The PDK used here is IHP SG13G2 with a modified .lib file: the timing, capacitance and power values were changed, while the .lef, .gds and wire RC files are unchanged. All results below are for the modified .lib, and differ from what the original PDK gives.

===== src/rtl/alu_writeback.sv =====
// rtl/alu_writeback.sv - ALU result/flag writeback with status register, flag stack and branch condition
// Optional feature macro: FLAG_STACK_EN (flag stack for interrupt entry/return)
module alu_writeback #(
  parameter int STACK_DEPTH = 4
) (
  input  logic       clock,
  input  logic       reset,
  input  logic       capture,
  input  logic [7:0] alu_result,
  input  logic [2:0] alu_flags,
  input  logic [1:0] flag_op,
  input  logic [2:0] flag_mask,
  input  logic       push,
  input  logic       pop,
  input  logic [2:0] cond_sel,
  output logic [7:0] result_q,
  output logic [2:0] flags_q,
  output logic       cond_true,
  output logic       stack_empty,
  output logic       stack_full,
  output logic       stack_err
);

  // Flag bit positions within {C,N,Z}
  localparam int FLAG_Z = 0;
  localparam int FLAG_N = 1;
  localparam int FLAG_C = 2;

  logic       pop_ok;
  logic [2:0] pop_flags;
  logic [2:0] flags_next;

`ifdef FLAG_STACK_EN
  localparam int PW = $clog2(STACK_DEPTH);

  logic [2:0]  stack_mem [STACK_DEPTH];
  logic [PW:0] occ_q;
  logic        err_q;
  logic        push_ok;
  logic        push_over;
  logic        pop_under;
  logic [PW-1:0] top_idx;

  assign stack_empty = (occ_q == '0);
  assign stack_full  = (occ_q == (PW+1)'(STACK_DEPTH));
  assign stack_err   = err_q;

  // Simultaneous push and pop cancel each other out entirely.
  assign push_ok   = push && !pop && !stack_full;
  assign pop_ok    = pop && !push && !stack_empty;
  assign push_over = push && !pop && stack_full;
  assign pop_under = pop && !push && stack_empty;

  assign top_idx   = PW'(occ_q - (PW+1)'(1));
  assign pop_flags = stack_mem[top_idx];

  // Stack storage: entries above the pointer are simply unreachable, so no reset.
  always_ff @(posedge clock) begin
    if (!reset && push_ok) begin
      stack_mem[occ_q[PW-1:0]] <= flags_q;
    end
  end

  // Occupancy pointer and sticky overflow/underflow flag.
  always_ff @(posedge clock) begin
    if (reset) begin
      occ_q <= '0;
      err_q <= 1'b0;
    end else begin
      if (push_ok) begin
        occ_q <= occ_q + (PW+1)'(1);
      end else if (pop_ok) begin
        occ_q <= occ_q - (PW+1)'(1);
      end
      if (push_over || pop_under) begin
        err_q <= 1'b1;
      end
    end
  end
`else
  logic unused_stack_in;

  assign pop_ok          = 1'b0;
  assign pop_flags       = 3'b000;
  assign stack_empty     = 1'b1;
  assign stack_full      = 1'b0;
  assign stack_err       = 1'b0;
  assign unused_stack_in = push ^ pop ^ (STACK_DEPTH > 16);
`endif

  // Next status value: stack restore beats capture, capture beats flag_op.
  always_comb begin
    flags_next = flags_q;
    if (pop_ok) begin
      flags_next = pop_flags;
    end else if (capture) begin
      flags_next = alu_flags;
    end else begin
      case (flag_op)
        2'b01:   flags_next = flags_q | flag_mask;
        2'b10:   flags_next = flags_q & ~flag_mask;
        2'b11:   flags_next = flags_q ^ flag_mask;
        default: flags_next = flags_q;
      endcase
    end
  end

  // Result and status registers; reset leaves Z set.
  always_ff @(posedge clock) begin
    if (reset) begin
      result_q <= 8'h00;
      flags_q  <= 3'b001;
    end else begin
      if (capture) begin
        result_q <= alu_result;
      end
      flags_q <= flags_next;
    end
  end

  // Branch condition decode on the registered flags.
  always_comb begin
    cond_true = 1'b0;
    case (cond_sel)
      3'b000:  cond_true = 1'b1;
      3'b001:  cond_true = flags_q[FLAG_Z];
      3'b010:  cond_true = !flags_q[FLAG_Z];
      3'b011:  cond_true = flags_q[FLAG_C];
      3'b100:  cond_true = !flags_q[FLAG_C];
      3'b101:  cond_true = flags_q[FLAG_N];
      3'b110:  cond_true = !flags_q[FLAG_N];
      default: cond_true = 1'b0;
    endcase
  end

endmodule


===== config.mk =====
export PLATFORM = ihp-sg13g2
export DESIGN_NAME = alu_writeback
export DESIGN_NICKNAME = d
export VERILOG_FILES = /design/src/rtl/alu_writeback.sv
export SDC_FILE = /design/constraint.sdc
export NUM_CORES = 1
export LEC_CHECK = 0
export ABC_AREA = 1
export BUFFER_PORTS_ARGS = -buffer_cell sg13g2_buf_2
export CAP_MARGIN = 40
export CORE_AREA = 20 20 83 86
export CTS_BUF_LIST = sg13g2_buf_4
export CTS_CLUSTER_SIZE = 5
export DETAILED_ROUTE_END_ITERATION = 16
export DIE_AREA = 0 0 103 106
export LIB_FILES = /design/modified/sg13g2_stdcell_typ_1p20V_25C.lib
export MAX_ROUTING_LAYER = Metal4
export SLEW_MARGIN = 40
export SYNTH_ARGS = -nofsm -noshare
export SYNTH_HDL_FRONTEND = slang
export SYNTH_SLANG_ARGS = --single-unit

===== constraint.sdc =====
create_clock -name clock -period 0.8 [get_ports clock]
set_input_delay 0.08 -clock clock [delete_from_list [all_inputs] [get_ports clock]]
set_output_delay 0.08 -clock clock [all_outputs]
set_load 0.01 [all_outputs]

===== ihp-sg13g2_excerpts/config.mk =====
# Some lines of ihp-sg13g2/config.mk
# The design's config.mk overrides what is set with ?=.
export DONT_USE_CELLS += \
sg13g2_lgcp_1 \
sg13g2_sighold \
sg13g2_slgcp_1 \
sg13g2_dfrbp_2
export MIN_ROUTING_LAYER    ?= Metal2
export MAX_ROUTING_LAYER    ?= Metal5

===== ihp-sg13g2_excerpts/tech.lef =====
# Some lines of ihp-sg13g2/lef/sg13g2_tech.lef
LAYER Metal2
  TYPE ROUTING ;
  DIRECTION VERTICAL ;
  PITCH 0.48 ;
  WIDTH 0.20 ;
END Metal2
LAYER Metal3
  TYPE ROUTING ;
  DIRECTION HORIZONTAL ;
  PITCH 0.42 ;
  WIDTH 0.20 ;
END Metal3
LAYER Metal4
  TYPE ROUTING ;
  DIRECTION VERTICAL ;
  PITCH 0.48 ;
  WIDTH 0.20 ;
END Metal4
LAYER Metal5
  TYPE ROUTING ;
  DIRECTION HORIZONTAL ;
  PITCH 0.42 ;
  WIDTH 0.20 ;
END Metal5
# Some lines of ihp-sg13g2/lef/sg13g2_stdcell.lef
SITE CoreSite
  CLASS CORE ;
  SIZE 0.48 BY 3.78 ;
END CoreSite

===== ihp-sg13g2_excerpts/setRC.tcl =====
# Some lines of ihp-sg13g2/setRC.tcl
# kohm/um and pF/um, for estimates until the routed wires are extracted.
set_layer_rc -layer Metal2 -resistance 2.53519E-03 -capacitance 1.69121E-04
set_layer_rc -layer Metal3 -resistance 1.54329E-03 -capacitance 1.82832E-04
set_layer_rc -layer Metal4 -resistance 6.31424E-04 -capacitance 1.66454E-04
set_layer_rc -layer Metal5 -resistance 6.84051E-04 -capacitance 8.57431E-05
set_wire_rc -signal -resistance 2.07259E-03 -capacitance 1.73072E-04
set_wire_rc -clock -resistance 2.48603E-03 -capacitance 1.44812E-04

===== ihp-sg13g2_excerpts/modified/cells.lib =====
/* modified .lib: these are not the original PDK's values */
/* An excerpt, not the whole library; the values are the modified ones that the flow read. Cells:
   for some kinds of gate, the type with the most instances after synthesis (run 1). It also covers
   part of the worst setup path after synthesis (run 1). Some of that path's arcs have their delay
   table, with only the index points near the path's slews and loads. Further tables are examples,
   with their first few index points only. Everything else is left out. */
/* /design/modified/sg13g2_stdcell_typ_1p20V_25C.lib (modified) */
library (sg13g2_stdcell_typ_1p20V_25C) {
  delay_model : table_lookup;
  capacitive_load_unit (1,pf);
  leakage_power_unit : "1pW";
  time_unit : "1ns";
  voltage_unit : "1V";
  nom_voltage : 1.2;
  power_lut_template (POWER_7x7ds1) {
    variable_1 : input_transition_time;
    variable_2 : total_output_net_capacitance;
  }
  lu_table_template (TIMING_DELAY_7x7ds1) {
    variable_1 : input_net_transition;
    variable_2 : total_output_net_capacitance;
  }
  power_lut_template (passive_POWER_7x1ds1) {
    variable_1 : input_transition_time;
  }
  cell (sg13g2_a21oi_1) {
    area : 9.072;
    cell_leakage_power : 163.702;
    pin (Y) {
      direction : "output";
      function : "!((A1*A2)+B1)";
      timing () {
        related_pin : "A1";
        timing_sense : negative_unate;
        timing_type : combinational;
        cell_rise (TIMING_DELAY_7x7ds1) {
          index_1 ("0.0186, 0.0966");
          index_2 ("0.001, 0.0234, 0.039");
          values ( \
            "0.0637979, 0.243036, 0.365481", \
            "0.098801, 0.28718, 0.410202" \
          );
        }
      }
    }
    pin (A1) {
      direction : "input";
      capacitance : 0.00232072;
      rise_capacitance : 0.00229916;
      fall_capacitance : 0.00234228;
    }
    pin (A2) {
      direction : "input";
      capacitance : 0.00234811;
      rise_capacitance : 0.00238378;
      fall_capacitance : 0.00231243;
    }
    pin (B1) {
      direction : "input";
      capacitance : 0.00221628;
      rise_capacitance : 0.00227058;
      fall_capacitance : 0.002162;
    }
  }
  cell (sg13g2_buf_8) {
    area : 23.5872;
    cell_leakage_power : 1115.23;
    pin (X) {
      direction : "output";
      function : "A";
      timing () {
        related_pin : "A";
        timing_sense : positive_unate;
        timing_type : combinational;
        cell_rise (TIMING_DELAY_7x7ds1) {
          index_1 ("0.0186, 0.0966, 0.174");
          index_2 ("0.001, 0.1872");
          values ( \
            "0.0614574, 0.141582", \
            "0.103046, 0.184465", \
            "0.130104, 0.213682" \
          );
        }
      }
    }
    pin (A) {
      direction : "input";
      capacitance : 0.00856578;
      rise_capacitance : 0.00870885;
      fall_capacitance : 0.00842272;
    }
  }
  cell (sg13g2_dfrbpq_1) {
    area : 48.9888;
    cell_leakage_power : 883.193;
    pin (Q) {
      direction : "output";
      function : "IQ";
      timing () {
        related_pin : "CLK";
        timing_sense : non_unate;
        timing_type : rising_edge;
        cell_rise (TIMING_DELAY_7x7ds1) {
          index_1 ("0.0186, 0.0966");
          index_2 ("0.001, 0.0234");
          values ( \
            "0.167254, 0.237065", \
            "0.207455, 0.277881" \
          );
        }
      }
    }
    pin (CLK) {
      direction : "input";
      capacitance : 0.00218805;
      rise_capacitance : 0.00234579;
      fall_capacitance : 0.00200402;
      internal_power () {
        rise_power (passive_POWER_7x1ds1) {
          index_1 ("0.0186, 0.0966");
          values ( \
            "0.0138085, 0.0133256" \
          );
        }
      }
    }
    pin (D) {
      direction : "input";
      capacitance : 0.0011215;
      rise_capacitance : 0.00111353;
      fall_capacitance : 0.00112948;
    }
    pin (RESET_B) {
      direction : "input";
      capacitance : 0.00401846;
      rise_capacitance : 0.00402631;
      fall_capacitance : 0.00401192;
    }
    ff (IQ,IQN) {
      clear : "RESET_B'";
      clocked_on : "CLK";
      next_state : "D";
    }
  }
  cell (sg13g2_inv_1) {
    area : 5.4432;
    cell_leakage_power : 85.0543;
    pin (Y) {
      direction : "output";
      function : "!(A)";
      timing () {
        related_pin : "A";
        timing_sense : negative_unate;
        timing_type : combinational;
        cell_fall (TIMING_DELAY_7x7ds1) {
          index_1 ("0.0186, 0.0966, 0.174");
          index_2 ("0.001, 0.0234");
          values ( \
            "0.022071, 0.0800845", \
            "0.0440495, 0.130813", \
            "0.0559515, 0.168603" \
          );
        }
      }
    }
    pin (A) {
      direction : "input";
      capacitance : 0.00209324;
      rise_capacitance : 0.00213102;
      fall_capacitance : 0.00205547;
    }
  }
  cell (sg13g2_nand2_1) {
    area : 7.2576;
    cell_leakage_power : 98.3072;
    pin (Y) {
      direction : "output";
      function : "!(A*B)";
      internal_power () {
        related_pin : "B";
        rise_power (POWER_7x7ds1) {
          index_1 ("0.0186, 0.0966");
          index_2 ("0.001, 0.0234");
          values ( \
            "0.00358694, 0.00385824", \
            "0.00330642, 0.00360792" \
          );
        }
      }
    }
    pin (A) {
      direction : "input";
      capacitance : 0.00251076;
      rise_capacitance : 0.00254705;
      fall_capacitance : 0.00247447;
    }
    pin (B) {
      direction : "input";
      capacitance : 0.00259096;
      rise_capacitance : 0.00269355;
      fall_capacitance : 0.00248837;
    }
  }
  cell (sg13g2_nand2b_1) {
    area : 9.072;
    pin (Y) {
      direction : "output";
      function : "!(!A_N*B)";
      timing () {
        related_pin : "A_N";
        timing_sense : positive_unate;
        timing_type : combinational;
        cell_fall (TIMING_DELAY_7x7ds1) {
          index_1 ("0.0186, 0.0966, 0.174");
          index_2 ("0.001, 0.0234");
          values ( \
            "0.0507467, 0.128536", \
            "0.0768351, 0.155104", \
            "0.0930204, 0.17153" \
          );
        }
      }
    }
    pin (A_N) {
      direction : "input";
      capacitance : 0.0019507;
      rise_capacitance : 0.00197673;
      fall_capacitance : 0.00192467;
    }
    pin (B) {
      direction : "input";
      capacitance : 0.00263207;
      rise_capacitance : 0.00273503;
      fall_capacitance : 0.00252912;
    }
  }
  cell (sg13g2_nor2_1) {
    area : 7.2576;
    cell_leakage_power : 102.825;
    pin (Y) {
      direction : "output";
      function : "!(A+B)";
      timing () {
        related_pin : "B";
        timing_sense : negative_unate;
        timing_type : combinational;
        cell_rise (TIMING_DELAY_7x7ds1) {
          index_1 ("0.0186, 0.0966");
          index_2 ("0.001, 0.0234");
          values ( \
            "0.0290638, 0.137665", \
            "0.047821, 0.166614" \
          );
        }
      }
      internal_power () {
        related_pin : "B";
        rise_power (POWER_7x7ds1) {
          index_1 ("0.0186, 0.0966");
          index_2 ("0.001, 0.0234");
          values ( \
            "0.0037573, 0.00446007", \
            "0.00361699, 0.00403401" \
          );
        }
      }
    }
    pin (A) {
      direction : "input";
      capacitance : 0.00240214;
      rise_capacitance : 0.00237962;
      fall_capacitance : 0.00242465;
    }
    pin (B) {
      direction : "input";
      capacitance : 0.00230606;
      rise_capacitance : 0.00236429;
      fall_capacitance : 0.00224782;
    }
  }
  cell (sg13g2_nor3_1) {
    area : 9.072;
    pin (Y) {
      direction : "output";
      function : "!(A+B+C)";
      timing () {
        related_pin : "C";
        timing_sense : negative_unate;
        timing_type : combinational;
        cell_fall (TIMING_DELAY_7x7ds1) {
          index_1 ("0.0186, 0.0966");
          index_2 ("0.001, 0.0234, 0.039");
          values ( \
            "0.0195686, 0.0601117, 0.0873398", \
            "0.0388872, 0.0979433, 0.127655" \
          );
        }
      }
    }
    pin (A) {
      direction : "input";
      capacitance : 0.00237867;
      rise_capacitance : 0.0023464;
      fall_capacitance : 0.00241094;
    }
    pin (B) {
      direction : "input";
      capacitance : 0.00238759;
      rise_capacitance : 0.00237999;
      fall_capacitance : 0.00239519;
    }
    pin (C) {
      direction : "input";
      capacitance : 0.00229002;
      rise_capacitance : 0.00235118;
      fall_capacitance : 0.00222886;
    }
  }
  cell (sg13g2_o21ai_1) {
    area : 9.072;
    cell_leakage_power : 111.443;
    pin (Y) {
      direction : "output";
      function : "!((A1+A2)*B1)";
      timing () {
        related_pin : "A1";
        timing_sense : negative_unate;
        timing_type : combinational;
        cell_rise (TIMING_DELAY_7x7ds1) {
          index_1 ("0.0186, 0.0966, 0.174");
          index_2 ("0.001, 0.0234, 0.039");
          values ( \
            "0.0614942, 0.205737, 0.304505", \
            "0.0877204, 0.235549, 0.334578", \
            "0.104773, 0.261064, 0.360455" \
          );
        }
      }
    }
    pin (A1) {
      direction : "input";
      capacitance : 0.00296696;
      rise_capacitance : 0.00304848;
      fall_capacitance : 0.00288545;
    }
    pin (A2) {
      direction : "input";
      capacitance : 0.00293973;
      rise_capacitance : 0.00310424;
      fall_capacitance : 0.00277522;
    }
    pin (B1) {
      direction : "input";
      capacitance : 0.00282447;
      rise_capacitance : 0.00290367;
      fall_capacitance : 0.00274528;
    }
  }
  cell (sg13g2_tiehi) {
    area : 7.2576;
    cell_leakage_power : 101.616;
    pin (L_HI) {
      direction : "output";
      function : "1";
    }
  }
}

# results with the modified .lib
**Yosys cells after proc, flatten, opt, wreduce, memory -nomap -nowiden**

Index checks and enable logic that the tools add are counted.

- Register bits: 11
- Output and inout bits: 15
- Word-level logic and storage cells: 23

- Multiplexer cells: 3
- Bitwise operators: 4
- Reductions and logical operators: 5
- Equal/unequal tests: 9

Operator list:

| kind | count |
|---|---|
| $eq 3x3->1 const B | 3 |
| $pmux 3 s3 | 1 |
| $pmux 1 s7 | 1 |
| $eq 3x2->1 const B | 2 |
| $eq 2x2->1 const B | 2 |
| $reduce_bool 4->1 | 1 |
| $and 3x3->3 | 1 |
| $eq 3x1->1 const B | 1 |
| $logic_not 1->1 | 3 |
| $logic_not 3->1 | 1 |
| $mux 3 | 1 |
| $not 3->3 | 1 |
| $or 3x3->3 | 1 |
| $xor 3x3->3 | 1 |
| $eq 2x1->1 const B | 1 |

**Logic depth before layout (Yosys ltp)**

Gate-level depths: netlist (run 1).

- Word-level depth: 4
- Mapped depth: 6

**Worst setup path before layout (run 1)**

No wires, ideal clock.

- Path type: reg-to-output
- From: reg flags_q[1]
- To: out cond_true
- Arrival: 0.457 ns
- Slack: 0.263 ns
- Path buffers: 0
- Cell stages (with the launch flop): 6
- Path through: dfrbpq_1 -> inv_1 -> nor2_1 -> nor3_1 -> nand2b_1 -> nor2_1

- Cells in the longest elaborated chain, start to end: 2

Ends and longest elaborated chain:

| element | line | text |
|---|---|---|
| from (decl) | 17 | `output logic [2:0] flags_q,` |
| from (signal assigned) | 117 | `flags_q <= flags_next;` |
| $logic_not 1->1 | 131 | `3'b110: cond_true = !flags_q[FLAG_N];` |
| $pmux 1 s7 * | 124 | `case (cond_sel)` |
| to (decl) | 18 | `output logic cond_true,` |

Every way passes the cells marked *; elsewhere a longest branch is shown, timed or not.

**Final worst setup path (run 1)**

- From: reg flags_q[2]
- To: out cond_true

- Cells in the longest elaborated chain, start to end: 2

Ends and longest elaborated chain:

| element | line | text |
|---|---|---|
| $logic_not 1->1 | 129 | `3'b100: cond_true = !flags_q[FLAG_C];` |
| $pmux 1 s7 * | 124 |  |

Marks and branches as above.

**Use of the excerpt's cells after synthesis (run 1)**

Cells by type:

| library cell | count | area of all instances (um^2) |
|---|---|---|
| nor2_1 | 19 | 137.9 |
| nand2_1 | 15 | 108.9 |
| inv_1 | 14 | 76.2 |
| dfrbpq_1 | 11 | 538.9 |
| o21ai_1 | 9 | 81.6 |
| a21oi_1 | 8 | 72.6 |
| nand2b_1 | 6 | 54.4 |
| buf_8 | 3 | 70.8 |
| nor3_1 | 2 | 18.1 |
| tiehi | 1 | 7.3 |
| types not in the excerpt (9) | 15 | 143.3 |
| total | 103 | 1310.0 |

**Slew, load and delay along the worst setup path after synthesis (run 1)**

No wires, ideal clock.

- Path type: reg-to-output
- Clock arrival at the launching flip-flop: 0.0000 ns

Arcs:

| library cell | timing arc | transitions | slew at the input (ns) | load (pF) | cell delay (ns) |
|---|---|---|---|---|---|
| dfrbpq_1 | CLK -> Q | rise -> rise | 0.0000 | 0.0169 | 0.2071 |
| inv_1 | A -> Y | rise -> fall | 0.0836 | 0.0047 | 0.0541 |
| nor2_1 | B -> Y | fall -> rise | 0.0370 | 0.0024 | 0.0402 |
| nor3_1 | C -> Y | rise -> fall | 0.0344 | 0.0019 | 0.0253 |
| nand2b_1 | A_N -> Y | fall -> fall | 0.0209 | 0.0022 | 0.0558 |
| nor2_1 | B -> Y | fall -> rise | 0.0238 | 0.0100 | 0.0742 |

- Arrival: 0.4567 ns
- Required time: 0.7200 ns
- Slack: 0.2633 ns

# results with the modified .lib
==> flow_results.org, run 1 <==
** Outcome
- Result of the run :: completed

** Synth
- Number of different library cells in the post-synthesis netlist :: 19
- Proportion of synthesized chip area in sequential cells :: 0.411
- For this run, the number of Yosys warnings is 1.
- Register bit total from synthesis :: 11
- Post-synthesis instance area :: 1310 sq um
- Number of instances in the synthesized netlist :: around 100
- After synthesis, the mean cell area works out to 12.7 sq um.

** Min path
- The tightest min-delay check is of the in -> reg type.
- The worst hold path begins at alu_result[4].
- The worst hold path terminates at result_q[4]$_SDFFE_PP0P_.
- Hold-critical path depth :: 3

** Timing
- The tightest hold path in the finished design has a slack of 0.0843 ns.
- Static timing analysis puts the maximum clock frequency at approximately 1300 MHz.
- Number of max-slew violations in the final report :: 0
- Setup violations remaining at the end of the flow were counted as 0.
- The max-fanout violation count came to 0.
- At the pin with the least slew margin, the transition time is around 0.13 ns.
- Setup repair after global routing could not meet its margin everywhere.
- Between clock sinks in the finished design, the worst skew comes to 0 ns.
- Final worst path period need :: 0.791 ns
- Of the available clock period, the critical path in the final layout requires 0.989.
- The worst pin sits at a relative slew slack of 0.947.
- The number of failing hold endpoints at the final stage came to 0.

** Floorplan
- The die is 103 um wide.
- The flow inserted 0 tap cells.
- Measured along the y axis, the die boundary spans 106 um.
- Boundary pin count :: 39
- The die covers approximately 11000 sq um.
- The initialized floorplan defines 16 standard-cell rows.
- For this configuration, the core starts out at a cell density of 0.347.
- After floorplanning, the core was sized to cover 3770 sq um.

** Placement
- RD Place Congestion :: 0.656
- Detailed placer's ending HPWL :: around 2400 um
- Number of input and output port buffers inserted :: 33
- After detailed placement, the total cell area comes to 1650 sq um.

** GRT
- Initial antenna violation count :: 0
- For this run, the total global-route usage over all layers was measured as 0.0527.
- After global routing the overflow that remains totals 0.
- The via count of the first global-routing pass came to approximately 740.
- Largest net degree at the start of global routing :: 9
- Global-route wire length before repair :: 4410 um

** Drt
- Final routed wire length divided by cell count :: approximately 18 um
- Total wire length :: 2850 um
- Number of violations reported at the end of detailed-routing iteration 0 :: 50
- DRT antenna net count :: 0
- Number of iterations in the first detailed-routing pass :: 3
- In the routed design, unresolved DRC markers number 0.
- Summing over every cut layer, the via total after detailed routing is about 700.
- Via-per-instance ratio :: 4.41

** Layout
- The finished cells cover 1790 sq um.
- The library cell used most frequently in the layout, excluding fill and tap cells, is buf_2.
- The area growth from synthesis to layout is 36.4%.
- The net count of the finished layout is 180.
- Leading cell types in the layout, fill and taps excluded :: 33 x buf_2, 15 x nor2_1, 13 x inv_1, 13 x nand2_1, 12 x tiehi
- In the final layout, the share of cells above drive strength 1 is 0.368.
- Diode count :: 0

** Clock tree
- Clock Latency Late Sink :: approximately 0.18 ns
- Sink Count :: 11
- After clock tree synthesis, the flow added hold-fix buffers numbering 0.
- In this run the deepest clock path goes through 2 buffers.
- After clock tree synthesis, the clock-pin slew on the worst setup and hold paths is around 0.050 ns.
- In this run, CTS created clock tree buffers numbering 3.
- CTS tree :: built
- CTS placed an instance of buf_4 at the clock tree root.
- Total number of H-tree levels :: 1

** Worst setup path
- CP Max Fanout :: 4
- In this run the register-to-register setup slack is approximately 0.19 ns.
- STA classifies the critical path startpoint as a flip-flop.
- The worst setup path is of the reg -> out kind.
- Sort of element at the end of the critical path :: output pin
- The worst register-to-register path begins at flags_q[0]$_SDFFE_PP1P_.
- At the worst endpoint, the arrival time is 0.71 ns.
- Data required time at the worst endpoint :: ~0.7 ns
- Terminus of the critical flop-to-flop path :: flags_q[0]$_SDFFE_PP1P_
- For the worst flop-to-flop path, the logic depth is 6.

** Power
- Worst vdd rail ir drop :: 9.67 mV
- For this design the static power due to leakage is ~220 nW.
- Power per standard cell area :: 863 nW/um^2

** Run
- Max-cap violations in this run came to 0.
## how the worst max path moves through the flow
stage | start | cells after the start | endpoint
after global routing | flags_q[0]$_SDFFE_PP1P_ | 5 | cond_true
final | flags_q[2]$_SDFFE_PP0P_ | 6 | cond_true
after global placement | capture | 8 | flags_q[2]$_SDFFE_PP0P_
after detailed placement | capture | 4 | result_q[3]$_SDFFE_PP0P_
after floorplan | flags_q[1]$_SDFFE_PP0P_ | 5 | cond_true
after CTS | flags_q[2]$_SDFFE_PP0P_ | 6 | cond_true
## flip-flops by register name, summed over array words and instances (netlist names)
register and flops:
result_q 8, flags_q 3
## critical path, cell delays in order, from the launching register on
cell and delay (ns):
dfrbpq_2 0.23, nand2_2 0.04, nand2_2 0.03, nand2b_1 0.05
nand2b_1 0.05, nor2_2 0.04, buf_2 0.09
## where the power goes
part           switching [mW]  internal (mW)
combinational           0.104          0.156
clock                   0.109          0.173
sequential             0.0169          0.982
## cell type report
cell class / count / area, sq um
tie cells: 14 / 102
fillers: 242 / 1990
clock inverters: 1 / 5.44
multi-input cells: 68 / 610
flip-flops and latches: 11 / 544
repair buffers: 42 / 381
clock buffers: 3 / 43.5
inverters: 16 / 102
## stage by stage
| step | std cells | setup TNS [ns] | power, mW | utilization | setup WS, ns |
|---|---|---|---|---|---|
| final | 155 | 0 | 1.54 | 0.474 | 0.00866 |
| after global routing | 155 | -0.0419 | 1.60 | 0.474 | -0.0419 |
| after CTS | 152 | -0.0100 | 1.53 | 0.460 | -0.0100 |
| after detailed placement | 146 | 0 | 1.24 | 0.437 | 0.0850 |
| after global placement | 146 | 0 | 1.23 | 0.437 | 0.133 |
| after floorplan | 115 | 0 | 1.15 | - | 0.263 |
## logic make-up after synthesis
| logic type | count (synthesis) | synth area share |
|---|---|---|
| other cells | 2 | 0.0111 |
| buf+inv | 22 | 0.140 |
| simple gates | 51 | 0.320 |
| compound gates | 17 | 0.118 |
| flops | 11 | 0.411 |
## metal layers
metal   global-route usage  up-vias  routed length [um]
Metal2              0.0933      270                1610
Metal1                   -      412                   -
Metal3              0.0612        2                1220
Metal5                   -        -                   0
Metal4                   0        0                  10
## what timing repair did
| action | 4_1_cts | 5_1_grt |
|---|---|---|
| resized for setup | 8 | 7 |
| pin swaps | 0 | 2 |
| setup buffers | 2 | 3 |
| setup endpoints to repair | 1 | 1 |
| cloned | 0 | 0 |
## cells in the mapped netlist
| library cell | instances | area, sq um |
|---|---|---|
| a21oi_1 | 8 | 72.6 |
| buf_1 | 3 | 21.8 |
| buf_8 | 3 | 70.8 |
| dfrbpq_1 | 11 | 539 |
| inv_1 | 14 | 76.2 |
| inv_2 | 2 | 14.5 |
| nand2_1 | 15 | 109 |
| nand2_2 | 1 | 10.9 |
| nand2b_1 | 6 | 54.4 |
| nand3_1 | 3 | 27.2 |
| nor2_1 | 19 | 138 |
| nor2_2 | 1 | 10.9 |
| nor2b_1 | 1 | 9.07 |
| nor2b_2 | 2 | 25.4 |
| nor3_1 | 2 | 18.1 |
| nor3_2 | 1 | 16.3 |
| o21ai_1 | 9 | 81.6 |
| tiehi | 1 | 7.26 |
| tielo | 1 | 7.26 |
No activity file was read; power rests on OpenSTA's default activity.
==> run 2, diff against run 1 <==
- CTS_CLUSTER_DIAMETER: default -> 80
- MAX_ROUTING_LAYER: Metal4 -> default
- TNS_END_PERCENT: default -> 10
# results with the modified .lib
==> run 2 against run 1 <==
Sequential power hardly changed. Setup slack is essentially flat. Sequential cell count unchanged. Count of clock-buffer cells in the layout stayed put. Global-route usage fell by 1.5 points. Clock power hardly changed. Register-to-register slack about the same. Critical path depth did not move. Sequential share of layout area stayed put.
==> flow_results.org, run 2 (synthesized netlist as in run 1, its figures left out) <==
** Drt
- The total wire length after detailed routing came to 2840 um (was 2850 um).
- Residual DRC count :: 0 (unchanged)
- The initial detailed-routing violation count came to 52 (was 50).
- The routed via count came to 674 (was 684).
- Final routed wire length divided by cell count :: 18.3 um (was 18.4 um)
- Number of iterations in the first detailed-routing pass :: 3 (unchanged)
- Via-per-instance ratio :: 4.35 (was 4.41)
- DRT antenna net count :: 0 (unchanged)

** Power
- The areal power density over the cells is 862 nW/um^2 (was 863 nW/um^2).
- The standby leakage power came to 222 nW (unchanged).
- The part of the total power dissipated in sequential elements came to 0.649 (was 0.648).
- Combinational fraction of design power :: 0.169 (about the same)
- Internal power contribution :: 1.31 mW (about the same)
- The clock power share was 0.183 (about the same).
- The highest ir drop seen on vdd came to 9.62 mV (was 9.67 mV).
- The fraction of power spent switching nets came to 0.148 (was 0.149).
- Overall power of the completed layout :: 1.54 mW (about the same)
- Net switching component of the power :: 0.229 mW (was 0.230 mW)

** Clock tree
- The clock tree from TritonCTS was built (unchanged).
- Clock Latency Late Sink :: 0.18 ns (about the same)
- Clock tree buffer depth :: 2 (unchanged)
- The clock sink count is 11 (unchanged).
- The number of levels in the clock H-tree is 1 (unchanged).
- The number of buffers created by CTS is 3 (unchanged).
- The clock edge transition at the registers on the reported setup and hold paths was 0.05 ns (about the same).
- The CTS root buffer was buf_4 (unchanged).
- Count of hold buffers inserted by post-cts repair :: 0 (unchanged)

** Worst setup path
- The data arrival time of the worst path came to 0.71 ns (about the same).
- The type of the worst setup path was reg -> out (unchanged).
- The register-to-register setup slack was 0.19 ns (about the same).
- Slowest Stage Delay on Critical Path :: 0.23 ns (about the same)
- The type of element launching the critical path was a flip-flop (unchanged).
- Data required time at the worst endpoint :: 0.72 ns (about the same)
- The sort of element at the end of the critical path is an output pin (unchanged).
- Cells traversed along the worst timing path: nand2_2 -> nand2_2 -> nand2b_1 -> nand2b_1 -> nor2_2 -> buf_2 (unchanged).
- CP max stage cell :: dfrbpq_2 (unchanged)
- CP Max Fanout :: 4 (unchanged)

** Timing
- The number of failing hold endpoints at the final stage came to 0 (unchanged).
- Slack of the critical path :: 0.00876 ns (was 0.00866 ns)
- RSZ-0062 raised after global routing :: yes (unchanged)
- Max transition margin :: 0.947 (about the same)
- Number of max-fanout violations in the final report :: 0 (unchanged)
- The transition time at the pin with the least slew margin was 0.132 ns (about the same).
- Final setup violation count :: 0 (unchanged)
- The post-route fraction of the period consumed by the critical path is 0.989 (about the same).
- The worst clock skew on the final layout came to 0 ns (unchanged).
- Fmax :: 1260 MHz (about the same)
- Final worst path period need :: 0.791 ns (about the same)
- Number of max-slew violations in the final report :: 0 (unchanged)

** Placement
- RD Place Congestion :: 0.525 (was 0.656)
- Number of input and output port buffers inserted :: 33 (unchanged)
- The worst slack at placement is 0.0850 ns (unchanged).
- Detailed placer's ending HPWL :: 2440 um (unchanged)
- The placed cell area was 1650 sq um (unchanged).

** Floorplan
- Starting density of the core :: 0.347 (unchanged)
- Die outline height :: 106 um (unchanged)
- The number of tap cells inserted came to 0 (unchanged).
- Die outline width :: 103 um (unchanged)
- Row count :: 16 (unchanged)
- The core outline area came to 3770 sq um (unchanged).
- Boundary pin count :: 39 (unchanged)
- The area enclosed by the die boundary was 10900 sq um (unchanged).

** GRT
- The maximum number of pins on one net before global-route repair is 9 (unchanged).
- Vias in the first global route :: 729 (was 735)
- The total global-route track usage was 0.0375 (was 0.0527).
- The number of antenna violations at the first check in global routing is 0 (unchanged).
- Global-route wire length before repair :: 4410 um (about the same)
- The total congestion overflow after global routing came to 0 (unchanged).

** Min path
- The worst hold-check path type was in -> reg (unchanged).

** Layout
- Area growth syn-to-layout :: 36.4% (unchanged)
- The top register by number of flip-flops was result_q (unchanged).
- Layout cell share with drive strength beyond 1 :: 0.368 (unchanged)
- Diode count :: 0 (unchanged)
- The commonest non-fill, non-tap cell in the layout is buf_2 (unchanged).
- Registers with the most flip-flops: result_q (8), flags_q (3) (unchanged).
- Post-route core utilization :: 0.474 (unchanged)
- The post-route cell area is 1790 sq um (unchanged).
- Count of nets after finishing :: 180 (unchanged)
- Flip-flop count of the largest register, all copies and words added :: 8 (unchanged)
- Leading cell types in the layout, fill and taps excluded: 33 x buf_2, 15 x nor2_1, 13 x inv_1, 13 x nand2_1, 12 x tiehi (unchanged).

** Outcome
- Result of the run: completed (unchanged).

** Run
- The number of max-capacitance violations reported was 0 (unchanged).
==> run 2: cell counts in the layout (fill, tap and decap cells not counted) <==
No cell type changed its count.
==> run 2: path summary, 6_finish.rpt <==
kind | startpoint | depth (start not counted) | end
setup / recovery | flags_q[2]$_SDFFE_PP0P_ | 6 | cond_true
hold / removal | alu_result[4] | 3 | result_q[4]$_SDFFE_PP0P_
setup reg to reg | flags_q[0]$_SDFFE_PP1P_ | 6 | flags_q[0]$_SDFFE_PP1P_
hold reg to reg | result_q[0]$_SDFFE_PP0P_ | 2 | result_q[0]$_SDFFE_PP0P_
==> run 2: area by class of cell <==
type                       count  area, sq um
inverter                      16          102
fill                         242         1990
clock buffer                   3         43.5
sequential                    11          544
tie                           14          102
clock inverter                 1         5.44
timing repair buffer          42          381
multi-input combinational     68          610
==> run 2: power by group through the flow <==
stage	clock network, mW	registers, mW	logic [mW]
floorplan	0	1.01	0.140
global placement	0	1.00	0.231
detailed placement	0	1.00	0.238
CTS	0.289	0.999	0.246
global route	0.311	1.00	0.290
finish	0.282	0.999	0.260
==> run 2: worst max-delay path: cells and delay by family, from the launching register on <==
kind / cells / cell delay, ns
flip-flops: 1 / 0.23
buffers and inverters: 1 / 0.09
AND/OR/NAND/NOR: 5 / 0.21
==> run 2: timing repair <==
action | 4_1_cts | 5_1_grt
pin swaps | 0 | 2
setup endpoints to repair | 1 | 1
resized for setup | 8 | 7
setup buffers | 2 | 3
==> run 2: metrics by stage <==
| stage | hold slack [ns] | cells | setup TNS (ns) |
|---|---|---|---|
| finish | 0.0847 | 155 | 0 |
| global route | 0.0875 | 155 | -0.0419 |
| CTS | 0.0849 | 152 | -0.0100 |
| detailed placement | 0.280 | 146 | 0 |
| global placement | 0.267 | 146 | 0 |
| floorplan | 0.195 | 115 | 0 |
==> run 2: routing by layer <==
metal   vias to the layer above  GRT usage  wire length (um)
Metal5                        -          0                 0
Metal1                      412          -                 -
Metal3                        2     0.0612              1220
Metal2                      260     0.0933              1600
Metal4                        0          0                 7
==> run 3, diff against run 2 <==
- CORE_AREA: 20 20 83 86 -> 18 18 81 84
- DIE_AREA: 0 0 103 106 -> 0 0 99 102
# results with the modified .lib
==> run 3 against run 2 <==
Non-clock buffer count decreased by 3. Via count up 0.59%. Sequential cell count did not move. Setup slack gained 0.0083 ns. Core utilization decreased by 3.5 points. Register-to-register slack hardly changed. Cell count down 1.9%. Sequential share of layout area rose by 0.50 points. Combinational power is 3% lower. Clock skew stayed put. Clock power is essentially flat. Die area shrank 7.5%.
==> flow_results.org, run 3 (synthesized netlist as in run 1, its figures left out) <==
** Min path
- Hold/Removal Path Class :: in -> reg (unchanged)
- Hold-critical path depth :: 3 (unchanged)

** Timing
- Fmax :: 1280 MHz (was 1260 MHz)
- The final number of setup-violating endpoints was 0 (unchanged).
- The number of slew-limit violations in the final report came to 0 (unchanged).
- Final worst path period need :: 0.783 ns (was 0.791 ns)
- The worst hold slack after final layout came to 0.0848 ns (was 0.0847 ns).
- RSZ-0062 raised after global routing: yes (unchanged).
- Max transition margin :: 0.945 (was 0.947)
- Measured slew at the worst slew-check pin :: 0.139 ns (was 0.132 ns)
- The setup TNS came to 0 ns (unchanged).
- Period utilisation layout :: 0.979 (was 0.989)
- Count of final hold-check violations :: 0 (unchanged)
- Largest clock skew in the final design :: 0 ns (unchanged)
- The max-fanout violation count came to 0 (unchanged).

** Worst setup path
- Sort of element at the end of the critical path :: output pin (unchanged)
- The largest fanout on the critical path came to 4 (unchanged).
- The type of the worst setup path was reg -> out (unchanged).
- Arrival time at the worst endpoint :: 0.70 ns (was 0.71 ns)
- Startpoint types :: flip-flop (unchanged)
- The data required time of the worst path is 0.72 ns (about the same).
- Count of cells along the worst register-to-register path :: 6 (unchanged)

** Power
- The areal power density over the cells came to 870 nW/um^2 (was 862 nW/um^2).
- Leakage :: 250 nW (was 222 nW)
- Power share of the sequential group :: 0.654 (was 0.649)
- Internal power contribution :: 1.31 mW (about the same)
- Net switching component of the power :: 0.224 mW (was 0.229 mW)
- The clock power share was 0.182 (was 0.183).
- Worst vdd rail ir drop :: 13.4 mV (was 9.62 mV)
- Switching portion of total power :: 0.146 (was 0.148)
- Combinational fraction of design power :: 0.164 (was 0.169)

** Floorplan
- Inserted tap cell count :: 0 (unchanged)
- The core outline area came to 4010 sq um (was 3770 sq um).
- Die Area :: 10100 sq um (was 10900 sq um)
- Boundary pin count :: 39 (unchanged)
- Die outline height :: 102 um (was 106 um)
- Row count :: 17 (was 16)
- The horizontal extent of the die is 99 um (was 103 um).
- The starting density of the core is 0.327 (was 0.347).

** GRT
- The first-pass GRT wire length came to 4130 um (was 4410 um).
- The maximum number of pins on one net before global-route repair is 9 (unchanged).
- The number of antenna violations at the first check in global routing came to 0 (unchanged).
- The total congestion overflow after global routing was 0 (unchanged).
- Vias in the first global route :: 676 (was 729)
- The total global-route track usage came to 0.0381 (was 0.0375).

** Placement
- RD Place Congestion :: 0.507 (was 0.525)
- The number of placed instances, taps included was 146 (unchanged).
- The number of port buffers is 33 (unchanged).
- Detailed placer's ending HPWL :: 2280 um (was 2440 um)
- Placed Area :: 1650 sq um (unchanged)

** Layout
- Final Instance Area :: 1760 sq um (was 1790 sq um)
- Leading cell types in the layout, fill and taps excluded :: 33 x buf_2, 16 x nor2_1, 13 x inv_1, 13 x nand2_1, 12 x tiehi (was 33 x buf_2, 15 x nor2_1, 13 x inv_1, 13 x nand2_1, 12 x tiehi)
- The share of cells above drive strength 1 came to 0.368 (about the same).
- The top register by number of flip-flops is result_q (unchanged).
- Registers with the most flip-flops :: result_q (8), flags_q (3) (unchanged)
- Non-filler instance count after layout :: 152 (was 155)
- Diode count :: 0 (unchanged)
- Count of nets after finishing :: 177 (was 180)
- The commonest non-fill, non-tap cell in the layout was buf_2 (unchanged).
- The flip-flop count of the largest register, all copies and words added was 8 (unchanged).
- The area growth from synthesis to layout is 34.2% (was 36.4%).
- Fill cells :: 275 (was 242)

** Drt
- The via count normalized by instance count is 4.46 (was 4.35).
- The initial detailed-routing violation count came to 43 (was 52).
- DRT antenna net count :: 0 (unchanged)
- The routed via count came to 678 (was 674).
- Total wire length :: 2710 um (was 2840 um)
- The number of design rule violations left after detail routing was 0 (unchanged).
- Final routed wire length divided by cell count :: 17.8 um (was 18.3 um)
- Number of iterations in the first detailed-routing pass :: 4 (was 3)

** Run
- Number of violations of the max-capacitance limit :: 0 (unchanged)

** Clock tree
- The total of hold buffers inserted after clock tree synthesis came to 0 (unchanged).
- CTS tree :: built (unchanged)
- The maximum root-to-sink buffer count is 2 (unchanged).
- The number of levels in the clock H-tree was 1 (unchanged).
- CTS clock-pin slew for the worst setup and hold paths :: 0.04 ns (was 0.05 ns)
- TritonCTS buffer count :: 3 (unchanged)
- The clock sink count is 11 (unchanged).
- Clock Latency Late Sink :: 0.18 ns (about the same)
- Root buffer selected by CTS :: buf_4 (unchanged)

** Outcome
- Result of the run: completed (unchanged).
[run 3: cell types whose count changed in the layout (fill, tap and decap cells not counted)]
cell,change
inv_2,+1
nor2_1,+1
buf_1,-3
inv_4,-1
nor2_2,-1
[run 3: final cells by class]
class | instances | area [sq um] | share of cell area
clock buffer | 3 | 43.5 | 0.0248
clock inverter | 1 | 5.44 | 0.00310
inverter | 16 | 98.0 | 0.0557
multi-input combinational | 68 | 606 | 0.345
sequential | 11 | 544 | 0.310
tie | 14 | 102 | 0.0578
timing repair buffer | 39 | 359 | 0.204
[run 3: timing repair]
action / CTS / global route
hold endpoints to repair: 0 / 0
gates resized for setup: 7 / 6
pin swaps: 1 / 1
setup endpoints to repair: 1 / 1
cloned: 0 / 0
setup buffers: 1 / 1
[run 3: worst max-delay path, stage by stage, from the launching register on]
cell and delay [ns]:
dfrbpq_2 0.23, nand2_2 0.04, nand2_2 0.02, nand2b_1 0.05
nand2b_1 0.05, nor2_2 0.04, buf_2 0.09
[run 3: path summary, 6_finish.rpt]
kind | from | to | slack (ns)
worst max-delay path | flags_q[2]$_SDFFE_PP0P_ | cond_true | 0.02
worst min-delay path | alu_result[5] | result_q[5]$_SDFFE_PP0P_ | 0.08
worst max register to register | flags_q[2]$_SDFFE_PP0P_ | flags_q[2]$_SDFFE_PP0P_ | 0.19
worst min register to register | result_q[0]$_SDFFE_PP0P_ | result_q[0]$_SDFFE_PP0P_ | 0.33
[run 3: per-stage QoR]
stage                     worst slack (ns)   util  power, mW
after detailed placement             0.102  0.411       1.24
final                               0.0170  0.438       1.53
after global placement               0.126  0.411       1.23
after global routing               -0.0463  0.438       1.59
after CTS                         0.000940  0.430       1.53
after floorplan                      0.263      -       1.15
[run 3: power groups by stage]
stage / clock network [mW] / logic (mW) / registers [mW]
after CTS: 0.290 / 0.242 / 0.999
after floorplan: 0 / 0.140 / 1.01
after global placement: 0 / 0.231 / 1.00
after detailed placement: 0 / 0.236 / 1.00
after global routing: 0.312 / 0.279 / 1.00
final: 0.279 / 0.251 / 1.00
[run 3: metal layers]
layer   routed length, um  vias to the layer above  global-route usage
Metal5                  0                        -                   0
Metal4                 18                        0                   0
Metal3               1110                        4              0.0550
Metal2               1590                      270               0.102
Metal1                  -                      404                   -
